### src/rtl/phase_sequencer.sv
// Timing and sequencing controller for the 8-phase intersection FSM, with emergency preemption.
// Optional left-turn demand sensing is compiled in with `define PHASE_SEQ_LEFT_SENSE_EN.
module phase_sequencer #(
    parameter int CLK_DIV  = 50_000_000,
    parameter int GREEN_T  = 20,
    parameter int YELLOW_T = 4,
    parameter int RED_T    = 2,
    parameter int LEFT_T   = 8,
    parameter int CNT_W    = 8
) (
    input  logic             clk,
    input  logic             resetn,
    input  logic             enable,
    input  logic             emergency,
`ifdef PHASE_SEQ_LEFT_SENSE_EN
    input  logic             left_req_n,
    input  logic             left_req_e,
`endif
    output logic             go,
    output logic [2:0]       phase,
    output logic [CNT_W-1:0] remaining,
    output logic             emerg_active
);

    localparam int PW = $clog2(CLK_DIV);

    localparam logic [PW-1:0]    PRE_MAX  = PW'(CLK_DIV - 1);
    localparam logic [PW-1:0]    PRE_ONE  = PW'(1);
    localparam logic [CNT_W-1:0] CNT_ONE  = CNT_W'(1);
    localparam logic [CNT_W-1:0] GREEN_L  = CNT_W'(GREEN_T - 1);
    localparam logic [CNT_W-1:0] YELLOW_L = CNT_W'(YELLOW_T - 1);
    localparam logic [CNT_W-1:0] RED_L    = CNT_W'(RED_T - 1);
    localparam logic [CNT_W-1:0] LEFT_L   = CNT_W'(LEFT_T - 1);

    typedef enum logic [1:0] {
        RUN,
        PREEMPT,
        HOLD
    } ctrl_t;

    ctrl_t            ctrl, ctrl_next;
    logic [PW-1:0]    presc, presc_next;
    logic [2:0]       phase_next;
    logic [CNT_W-1:0] remaining_next;
    logic             esync_meta, esync;
    logic             tick;
    logic             left_ok_n, left_ok_e;

    function automatic logic is_red(input logic [2:0] p);
        return (p == 3'd2) || (p == 3'd6);
    endfunction

    // Green and left phases are the ones an emergency may cut short.
    function automatic logic is_trunc(input logic [2:0] p);
        return (p == 3'd0) || (p == 3'd3) || (p == 3'd4) || (p == 3'd7);
    endfunction

    function automatic logic [CNT_W-1:0] entry_load(input logic [2:0] p, input logic preempt,
                                                    input logic ok_n, input logic ok_e);
        logic [CNT_W-1:0] v;
        case (p)
            3'd0, 3'd4: v = GREEN_L;
            3'd1, 3'd5: v = YELLOW_L;
            3'd2, 3'd6: v = RED_L;
            3'd3:       v = ok_e ? LEFT_L : '0;
            default:    v = ok_n ? LEFT_L : '0;
        endcase
        if (preempt && is_trunc(p)) begin
            v = '0;
        end
        return v;
    endfunction

`ifdef PHASE_SEQ_LEFT_SENSE_EN
    logic latch_n, latch_e;

    // Demand is remembered until its left phase has been served.
    always_ff @(posedge clk or negedge resetn) begin
        if (!resetn) begin
            latch_n <= 1'b0;
            latch_e <= 1'b0;
        end else begin
            if (left_req_n && (phase != 3'd7)) begin
                latch_n <= 1'b1;
            end else if (go && (phase == 3'd7)) begin
                latch_n <= 1'b0;
            end
            if (left_req_e && (phase != 3'd3)) begin
                latch_e <= 1'b1;
            end else if (go && (phase == 3'd3)) begin
                latch_e <= 1'b0;
            end
        end
    end

    assign left_ok_n = latch_n | left_req_n;
    assign left_ok_e = latch_e | left_req_e;
`else
    assign left_ok_n = 1'b1;
    assign left_ok_e = 1'b1;
`endif

    always_ff @(posedge clk or negedge resetn) begin
        if (!resetn) begin
            ctrl         <= RUN;
            presc        <= '0;
            phase        <= 3'd0;
            remaining    <= GREEN_L;
            esync_meta   <= 1'b0;
            esync        <= 1'b0;
            emerg_active <= 1'b0;
        end else begin
            ctrl         <= ctrl_next;
            presc        <= presc_next;
            phase        <= phase_next;
            remaining    <= remaining_next;
            esync_meta   <= emergency;
            esync        <= esync_meta;
            emerg_active <= (ctrl_next != RUN);
        end
    end

    always_comb begin
        ctrl_next      = ctrl;
        presc_next     = presc;
        phase_next     = phase;
        remaining_next = remaining;
        go             = 1'b0;
        tick           = enable && (ctrl != HOLD) && (presc == PRE_MAX);

        if (enable) begin
            if ((ctrl == HOLD) || tick) begin
                presc_next = '0;
            end else begin
                presc_next = presc + PRE_ONE;
            end

            if (tick) begin
                if (remaining != '0) begin
                    remaining_next = remaining - CNT_ONE;
                end else begin
                    go             = 1'b1;
                    phase_next     = phase + 3'd1;
                    remaining_next = entry_load(phase + 3'd1, ctrl == PREEMPT, left_ok_n, left_ok_e);
                end
            end

            // An advance in the same cycle wins; the emergency is judged against the new phase next cycle.
            case (ctrl)
                RUN: begin
                    if (esync && !go) begin
                        if (is_red(phase)) begin
                            ctrl_next = HOLD;
                        end else begin
                            ctrl_next = PREEMPT;
                            if (is_trunc(phase)) begin
                                remaining_next = '0;
                            end
                        end
                    end
                end
                PREEMPT: begin
                    if (go && is_red(phase_next)) begin
                        ctrl_next = HOLD;
                    end
                end
                HOLD: begin
                    if (!esync) begin
                        ctrl_next = RUN;
                    end
                end
                default: ctrl_next = RUN;
            endcase
        end
    end

endmodule

### config.mk
export PLATFORM = asap7
export DESIGN_NAME = phase_sequencer
export DESIGN_NICKNAME = d
export VERILOG_FILES = /design/src/rtl/phase_sequencer.sv
export SDC_FILE = /design/constraint.sdc
export NUM_CORES = 1
export LEC_CHECK = 0
export ABC_AREA = 1
export BUFFER_PORTS_ARGS = -buffer_cell BUFx4_ASAP7_75t_R
export CORE_ASPECT_RATIO = 0.5
export CORE_MARGIN = 2
export CORE_UTILIZATION = 62
export CORNER = TC
export CTS_BUF_LIST = BUFx8_ASAP7_75t_R
export DETAILED_ROUTE_END_ITERATION = 12
export PLACE_DENSITY = 0.84
export SETUP_SLACK_MARGIN = 40.0
export SYNTH_ARGS = -nofsm -noshare
export SYNTH_HDL_FRONTEND = slang
export SYNTH_SLANG_ARGS = --single-unit
### constraint.sdc
# times in ps, capacitances in fF
create_clock -name clk -period 310 [get_ports clk]
set_clock_uncertainty 5 [all_clocks]
set_input_delay 31 -clock clk [delete_from_list [all_inputs] [get_ports clk]]
set_output_delay 31 -clock clk [all_outputs]
set_load 0.5 [all_outputs]
# Word level (Yosys, flattened, before mapping)
# Cells that the tools add are included.
totals:
  register_bits: 42
  inputBits: 4
  out_inout_bits: 13
op_classes:
  add_sub_neg: 3
  n_eq_ne: 18
  n_mux: 22
  n_reduce_logical: 23
op_table:
  columns: ["cell", "n"]
  rows:
  - ["$mux 8", 7]
  - ["$add 26x1->26 const B", 1]
  - ["$eq 26x26->1 const B", 1]
  - ["$mux 26", 1]
  - ["$eq 3x3->1 const B", 8]
  - ["$eq 3x2->1 const B", 5]
  - ["$pmux 5 s3", 1]
  - ["$mux 2", 5]
  - ["$logic_or 1x1->1", 9]
  - ["$mux 3", 3]
  - ["$reduce_bool 8->1", 1]
  - ["$sub 8x1->8 const B", 1]
  - ["$logic_not 3->1", 2]
  - ["$pmux 2 s3", 1]
  - ["$reduce_or 2->1", 3]
  - ["$logic_and 1x1->1", 5]
  - ["$mux 1", 4]
  - ["$add 3x1->3 const B", 1]
  - ["$eq 3x1->1 const B", 1]
  - ["$eq 2x1->1 const B", 1]
  - ["$eq 2x2->1 const B", 1]
  - ["$logic_not 2->1", 1]
  - ["$ne 2x2->1 const B", 1]
  - ["$reduce_bool 2->1", 1]
  - ["$logic_not 1->1", 1]

# Depth between registers and ports, before layout
# Gate-level depths: netlist of the first run.
logic_depth:
  ltp_word: 13
  ltp_mapped: 11
  depth_no_buf: 10

# Worst setup path before layout of the first run
# OpenSTA, ideal clock, no wires.
synth_timing:
  path_type: "reg2reg"
  start: "register presc[9]"
  end: "register presc[17]"
  arrival_ps: 260.8
  path_slack_ps: 18.4
  stages_incl_launch_ff: 12
  path_cell_list: "DFFASRHQNx1 > AND2x4 > NAND2x2 > NOR2x1 > INVx2 > NOR2x2 > NAND2x2 > NAND2x2 > NAND2x2 > BUFx12f > OAI21x1 > AOI21x1"
synth_between:
  elab_chain_cells: 4
  elab_cells_between_ends: 5
  cone_classes: "add/sub: 1; eq/ne: 1; mux: 1; reduce/logical: 2"
synth_rtl:
  columns: ["item", "line", "rtl"]
  rows:
  - ["start, declared", "42", "logic [PW-1:0] presc, presc_next;"]
  - ["start signal, assigned", "114", "presc <= presc_next;"]
  - ["branches (longest 3 deep; another with $add 26x1->26)", null, null]
  - ["$mux 26 (*)", "132", "if ((ctrl == HOLD) || tick) begin"]
# Every way passes the cells marked *.
# A chain may end at the register's enable or synchronous reset.

# Final worst setup path of the first run
layout_timing:
  start: "register presc[2]"
  end: "register presc[17]"
# The elaborated chain is that of the path after synthesis.

==> results of run 1 <==
## layout make-up
type,count,area [sq um],area share
clock inverter,2,0.117,0.00179
inverter,56,2.78,0.0427
tap,44,1.28,0.0197
multi-input combinational,263,31.2,0.479
clock buffer,5,0.875,0.0134
sequential,42,15.9,0.244
tie,42,1.84,0.0282
timing repair buffer,117,11.2,0.171
## worst paths after layout
check	from	to	slack, ps
min reg2reg	esync_meta	esync	43
max	presc[2]	presc[17]	0.6
min in group clk	enable	remaining[7]	14
max in group asynchronous	resetn	remaining[0]	240
min	resetn	remaining[3]	7
max reg2reg	presc[2]	presc[17]	0.6
## critical path, delay by kind of cell (launching register included)
family | cells | cell delay [ps]
simple gates | 7 | 118
flops | 1 | 70
buf+inv | 3 | 65
compound gates | 2 | 28
## power by group through the flow
stage               clock [uW]  sequential (uW)  combinational, uW
floorplan                    0              159                144
global placement             0              155                180
detailed placement           0              155                184
CTS                        112              149                237
global route               118              152                261
finish                     112              151                255
## sequential cells by signal, indices dropped and copies added (netlist names)
register,flops
esync_meta,1
presc,26
ctrl,2
remaining,8
emerg_active,1
phase,3
esync,1
## logic make-up (layout without fill, tap and decap cells)
kind of cell,Yosys count,after routing
other,1,42
AND/OR/NAND/NOR,209,209
buffers and inverters,62,180
flip-flops,42,42
AO/OA/AOI/OAI,47,47
XOR/XNOR,7,7
## what timing repair did
| item | CTS | global route |
|---|---|---|
| pin swaps | 46 | 34 |
| hold endpoints to repair | 21 | 1 |
| setup buffers | 58 | 15 |
| resized for setup | 26 | 18 |
| endpoints found under the setup margin | 41 | 41 |
| cloned | 0 | 0 |
| hold buffers | 2 | 1 |
## through the flow
stage,hold slack (ps),util,cells,power [uW],setup slack (ps)
after CTS,1.17,0.848,555,498,16.7
after floorplan,-0.668,-,409,303,18.4
after global routing,9.83,0.877,571,530,-2.81
after global placement,38.6,0.743,488,335,8.25
final,7.25,0.877,571,518,0.595
after detailed placement,38.6,0.743,488,339,-0.0990
## routing by layer
metal  routed length, um  up-vias  GRT usage
M1                     -     1419          -
M2                   429     2258      0.192
M3                   726      416      0.196
M4                   184       52     0.0214
M5                    41        2     0.0166
M6                     0        0          0
M7                     0        -          0
## layout by cell type, fill, tap and decap left out, types with 13 or more instances in the layout
| cell | count |
|---|---|
| NOR2x1 | 36 |
| BUFx6f | 13 |
| NOR2x2 | 24 |
| TIEHIx1 | 42 |
| NAND2x1 | 52 |
| BUFx4 | 15 |
| NAND2x2 | 25 |
| INVx2 | 18 |
| BUFx3 | 86 |
| DFFASRHQNx1 | 42 |
| OAI21x1 | 26 |
| INVx1 | 37 |
==> results.json, run 1 <==
{
  "cts_tree": "done",
  "synth.distinct_cells": 31,
  "dpl_cell_area_sq_um": 55.3,
  "numClockSinks": 42,
  "synth_comb_area_leader": "simple AND/OR/NAND/NOR gates",
  "power.density_nw_per_um2": 7930,
  "hpwl_um": 747,
  "period_share": 0.998,
  "fillers": 235,
  "grt_first_pass_wirelength_mm": 1.98,
  "drv_cap": 0,
  "period_needed_ps": 309,
  "p_switching_uw": 211,
  "synth_top_cell_by_area": "DFFASRHQNx1",
  "maxSlewHeadroom": 0.624,
  "final_layout_size_suffix_gt1_frac": 0.450,
  "cpMaxStageDelayCell": "DFFASRHQNx1",
  "clk_path_buf_depth": 2,
  "core_area_sq_um": 74.4,
  "antenna_left": 0,
  "avgSynthCellArea_sq_um": 0.133,
  "ir_drop_mv": 3.74,
  "grt-ovfl-total": 0,
  "r2r_cells": 12,
  "worst_path_most_repeated_cell": "NAND2x2",
  "hold_viol": 0,
  "critPathCaptureType": "flip-flop",
  "synthArstFlopShare": 1.00,
  "finalWirelength_mm": 1.38,
  "clk_pin_slew_ps": 17,
  "pwr-share-comb": 0.492,
  "cts_max_level": 2,
  "wl_per_cell_um": 2.42,
  "cp_max_fo": 6,
  "clock-root-buffer": "BUFx8",
  "diodes": 0,
  "finish.net_count": 531,
  "cts_buffers": 5,
  "grt_pass1_vias": 3707,
  "rsz0062_at_grt": "true",
  "required_ps": 336,
  "synth.area.top_cells": "DFFASRHQNx1 32%, NAND2x1 11%, NOR2x1 7.7%",
  "drc": 0,
  "slowest_delay_ps": 70,
  "die_w_um": 16.6,
  "syn_inst": 368,
  "firstDrtPassIters": 3,
  "timing.fmax_mhz": 3230,
  "cp.arrival_ps": 336,
  "synth_simple_gate_area_frac": 0.466,
  "synth_adder_area_share": 0,
  "synth_compound_area_frac": 0.113,
  "rows": 22,
  "seq_area_frac_synth": 0.324,
  "grtUsageTotal": 0.0888,
  "intPower_uw": 306,
  "area_growth_syn_to_layout_pct": 32.9,
  "path_class": "reg2reg",
  "place_congestion": 0.603,
  "final_area_sq_um": 65.2,
  "io_pins": 17,
  "dr_total_vias": 4147,
  "numPortBuffers": 16,
  "ys_ff_latch": 42,
  "synth_top_area_frac": 0.324,
  "die_y_um": 10.3,
  "dieArea_sq_um": 171,
  "netlist_area_sq_um": 49.1,
  "slew_viol_final": 0,
  "power.leakage_uw": 0.0607,
  "synth_ff_type": "DFFASRHQNx1",
  "yosys-top-cells-count": "59 x NAND2x1, 43 x NOR2x1, 42 x DFFASRHQNx1, 42 x INVx1, 26 x OAI21x1",
  "path_cells": "NOR2x2 -> BUFx6f -> NAND2x2 -> INVx2 -> NAND2x2 -> NOR2x2 -> NAND2x2 -> NAND2x2 -> NAND2x2 -> BUFx6f -> OAI21x1 -> AOI21x1",
  "synth_most_common_cell": "NAND2x1",
  "finalSetupTns_ps": 0,
  "setup_violations": 0,
  "viasPerCell": 7.26,
  "clock_latency_ps": 50,
  "start_util": 0.660,
  "switching_share": 0.408,
  "drtIter0Drc": 55,
  "hold_class": "in2async",
  "share_seq_of_total_power": 0.291,
  "status": "finished, final reports clean",
  "start_kind": "flip-flop",
  "synth-xor-area-share": 0.0229,
  "worstMarginPinSlew_ps": 120,
  "pwr-share-clk": 0.216,
  "yosysWarnings": 1,
  "grt_max_degree": 43
}
Note: power is estimated with default switching activity, not from simulation.
==> run 2, diff against run 1 <==
--- a/config.mk
+++ b/config.mk
@@ -5,7 +5,7 @@
 export SDC_FILE = /design/constraint.sdc
 export NUM_CORES = 1
 export LEC_CHECK = 0
-export ABC_AREA = 1
+export ABC_AREA = 0
 export BUFFER_PORTS_ARGS = -buffer_cell BUFx4_ASAP7_75t_R
 export CORE_ASPECT_RATIO = 0.5
 export CORE_MARGIN = 2
@@ -13,7 +13,8 @@
 export CORNER = TC
 export CTS_BUF_LIST = BUFx8_ASAP7_75t_R
 export DETAILED_ROUTE_END_ITERATION = 12
-export PLACE_DENSITY = 0.84
+export GPL_ROUTABILITY_DRIVEN = 0
+export PLACE_DENSITY = 0.85
 export SETUP_SLACK_MARGIN = 40.0
 export SYNTH_ARGS = -nofsm -noshare
 export SYNTH_HDL_FRONTEND = slang
==> run 2 against run 1 <==
  * The flow now finishes with violations (setup timing)
  * Synthesized cell count is 34% lower
  * Total power fell by 9.9%
  * Via count fell by 22%
  * Critical path depth is 4 lower
  * Maximum frequency decreased by 12%
  * Core utilization up 1.6 points
  * Largest cell class unchanged
==> results.json, run 2 <==
{
  "reg2reg_from": "presc[2]",
  "yosysWarnings": 1,
  "hp-start": "emergency",
  "grt_pass1_vias": 2719,
  "die_y_um": 9.37,
  "required_ps": 274,
  "worstMarginPinSlew_ps": 102,
  "period_needed_ps": 350,
  "hpwl_um": 527,
  "layout_common_cells": "57 x BUFx3, 42 x DFFASRHQNx1, 42 x TIEHIx1",
  "worst_path_most_repeated_cell": "BUFx3",
  "largest_register_ffs": 26,
  "die_w_um": 14.7,
  "utilization": 0.893,
  "diodes": 0,
  "path_buf_inv": 3,
  "power.density_nw_per_um2": 9570,
  "clk_path_buf_depth": 2,
  "dieArea_sq_um": 138,
  "slowest_delay_ps": 65,
  "grt-ovfl-total": 0,
  "reg2reg_to": "remaining[6]",
  "cts_max_level": 2,
  "cp.arrival_ps": 314,
  "cts_tree": "done",
  "clock_latency_ps": 50,
  "maxSlewHeadroom": 0.681,
  "setup_ws_ps": -40.3,
  "antenna_left": 0,
  "rsz0062_at_grt": "true",
  "path_class": "reg2out",
  "slew_viol_final": 0,
  "synth_compound_area_frac": 0.125,
  "wirelength_m2_um": 302,
  "timing.fmax_mhz": 2850,
  "clk_pin_slew_ps": 18,
  "numPortBuffers": 16,
  "critPathCaptureType": "primary output",
  "synth_comb_area_leader": "simple AND/OR/NAND/NOR gates",
  "holdWs_ps": 3.13,
  "io_pins": 17,
  "cp_max_fo": 2,
  "path_delay_family": "simple AND/OR/NAND/NOR gates",
  "ys_ff_latch": 42,
  "cts_buffers": 5,
  "dr_total_vias": 3223,
  "core_area_sq_um": 54.6,
  "synth_simple_gate_area_frac": 0.298,
  "synth_ff_type": "DFFASRHQNx1",
  "drc": 0,
  "start_kind": "flip-flop",
  "cpMaxStageDelayCell": "DFFASRHQNx1",
  "period_share": 1.13,
  "dr_wl_m4_um": 153,
  "finalWirelength_mm": 1.05,
  "r2r_slack_ps": -39,
  "post-place-ws_ps": -29.3,
  "r2r_cells": 9,
  "min_to": "esync_meta",
  "dr_wl_m3_um": 539,
  "drtIter0Drc": 74,
  "power.leakage_uw": 0.0457,
  "violations": "setup timing",
  "total_power_uw": 466,
  "hold_viol": 0,
  "hold_class": "in2reg",
  "final_common_cell": "BUFx3",
  "drv_cap": 0,
  "regMostFlops": "presc",
  "netlist_area_sq_um": 35.8,
  "synth_top_cell_by_area": "DFFASRHQNx1",
  "avgSynthCellArea_sq_um": 0.148,
  "seq_area_frac_synth": 0.445,
  "synth_adder_area_share": 0,
  "synth.distinct_cells": 35,
  "clock-root-buffer": "BUFx8",
  "path_cells": "OR4x1 -> BUFx3 -> OR3x1 -> BUFx3 -> NOR2x1 -> AND3x4 -> AND2x4 -> BUFx6f",
  "hold_depth": 2,
  "firstDrtPassIters": 4,
  "synthArstFlopShare": 1.00,
  "synth_top_area_frac": 0.445,
  "start_util": 0.655,
  "syn_inst": 242,
  "final_layout_size_suffix_gt1_frac": 0.439,
  "synth-xor-area-share": 0.0815,
  "viasPerCell": 7.88,
  "grtUsageTotal": 0.0783,
  "rows": 19,
  "yosys-top-cells-count": "42 x DFFASRHQNx1, 21 x AND2x2, 21 x INVx1",
  "status": "finished with violations",
  "setup_violations": 39,
  "largestRegisters": "presc x26, remaining x8, phase x3",
  "grt_first_pass_wirelength_mm": 1.40,
  "synth_most_common_cell": "DFFASRHQNx1",
  "synth.area.top_cells": "DFFASRHQNx1 45%, AND2x2 5.1%, XOR2x2 4.5%",
  "grt_max_degree": 43,
  "ir_drop_mv": 5.59,
  "numClockSinks": 42,
  "finish.net_count": 374,
  "wl_per_cell_um": 2.56,
  "area_growth_syn_to_layout_pct": 36.2
}
[run 2: changes by cell type after synthesis, moves of 7 or more]
cell	before	now
NOR2x2	17	0
INVx1	42	21
NOR3x1	10	2
OR4x1	1	9
NOR2x1	43	8
NAND2x1	59	10
NAND2x2	18	0
AND3x4	9	0
OR2x2	1	8
OAI21x1	26	9
AND4x1	2	10
INVx2	12	1
[run 2: report_power, final]
group | internal (uW) | switching (uW) | leakage, uW
clock network | 58.0 | 57.9 | 0.00137
logic | 107 | 76.4 | 0.0372
registers | 152 | 14.9 | 0.00711
[run 2: worst reg2reg max path: stages, from the launching register on]
cell         delay (ps)
DFFASRHQNx1          65
OR4x1                47
BUFx3                22
BUFx3                18
BUFx6f               17
NOR3x2               15
AND5x2               50
AO21x2               35
AND5x1               41
OR3x1                18
[run 2: cell families (layout without fill, tap and decap cells)]
kind of cell,after synthesis,in the layout
buf+inv,30,118
flops,42,42
compound gates,40,40
other cells,1,42
xor+xnor,18,18
simple gates,111,111
[run 2: area by class of cell]
class	instances	area, sq um
clock buffer	5	0.875
tie	42	1.84
fill	182	5.86
clock inverter	3	0.190
timing repair buffer	88	8.70
inverter	22	0.977
multi-input combinational	169	19.1
tap	38	1.11
sequential	42	15.9
[run 2: how the worst max path moves through the flow]
stage	end	cells after the start	start	slack (ps)
finish	go	8	presc[2]	-40
detailed placement	presc[18]	6	presc[5]	-29
global route	go	8	presc[2]	-47
CTS	go	8	presc[2]	-30
global placement	presc[18]	6	presc[5]	-22
floorplan	presc[22]	7	presc[4]	-45
[run 2: through the flow]
stage / cell area, sq um / std cells / TNS, ps
after floorplan: 38.0 / 283 / -410
after global placement: 44.0 / 376 / -169
after detailed placement: 44.0 / 376 / -258
after CTS: 47.6 / 401 / -260
after global routing: 48.7 / 409 / -964
final: 48.7 / 409 / -790
[run 2: metal layers]
metal,part of all wire,vias to the layer above,global-route usage
M1,-,1053,-
M2,0.29,1733,0.167
M3,0.52,380,0.175
M4,0.15,53,0.0217
M5,0.043,2,0.0128
M6,0.00096,2,0
M7,0.0029,-,0
[run 2: repair_timing]
action / in CTS / in global routing
resized for setup: 21 / 7
endpoints found under the setup margin: 41 / 41
hold buffers: 2 / 0
endpoints found under the hold margin: 20 / 0
setup buffers: 14 / 8
pin swaps: 23 / 7
cloned: 1 / 0
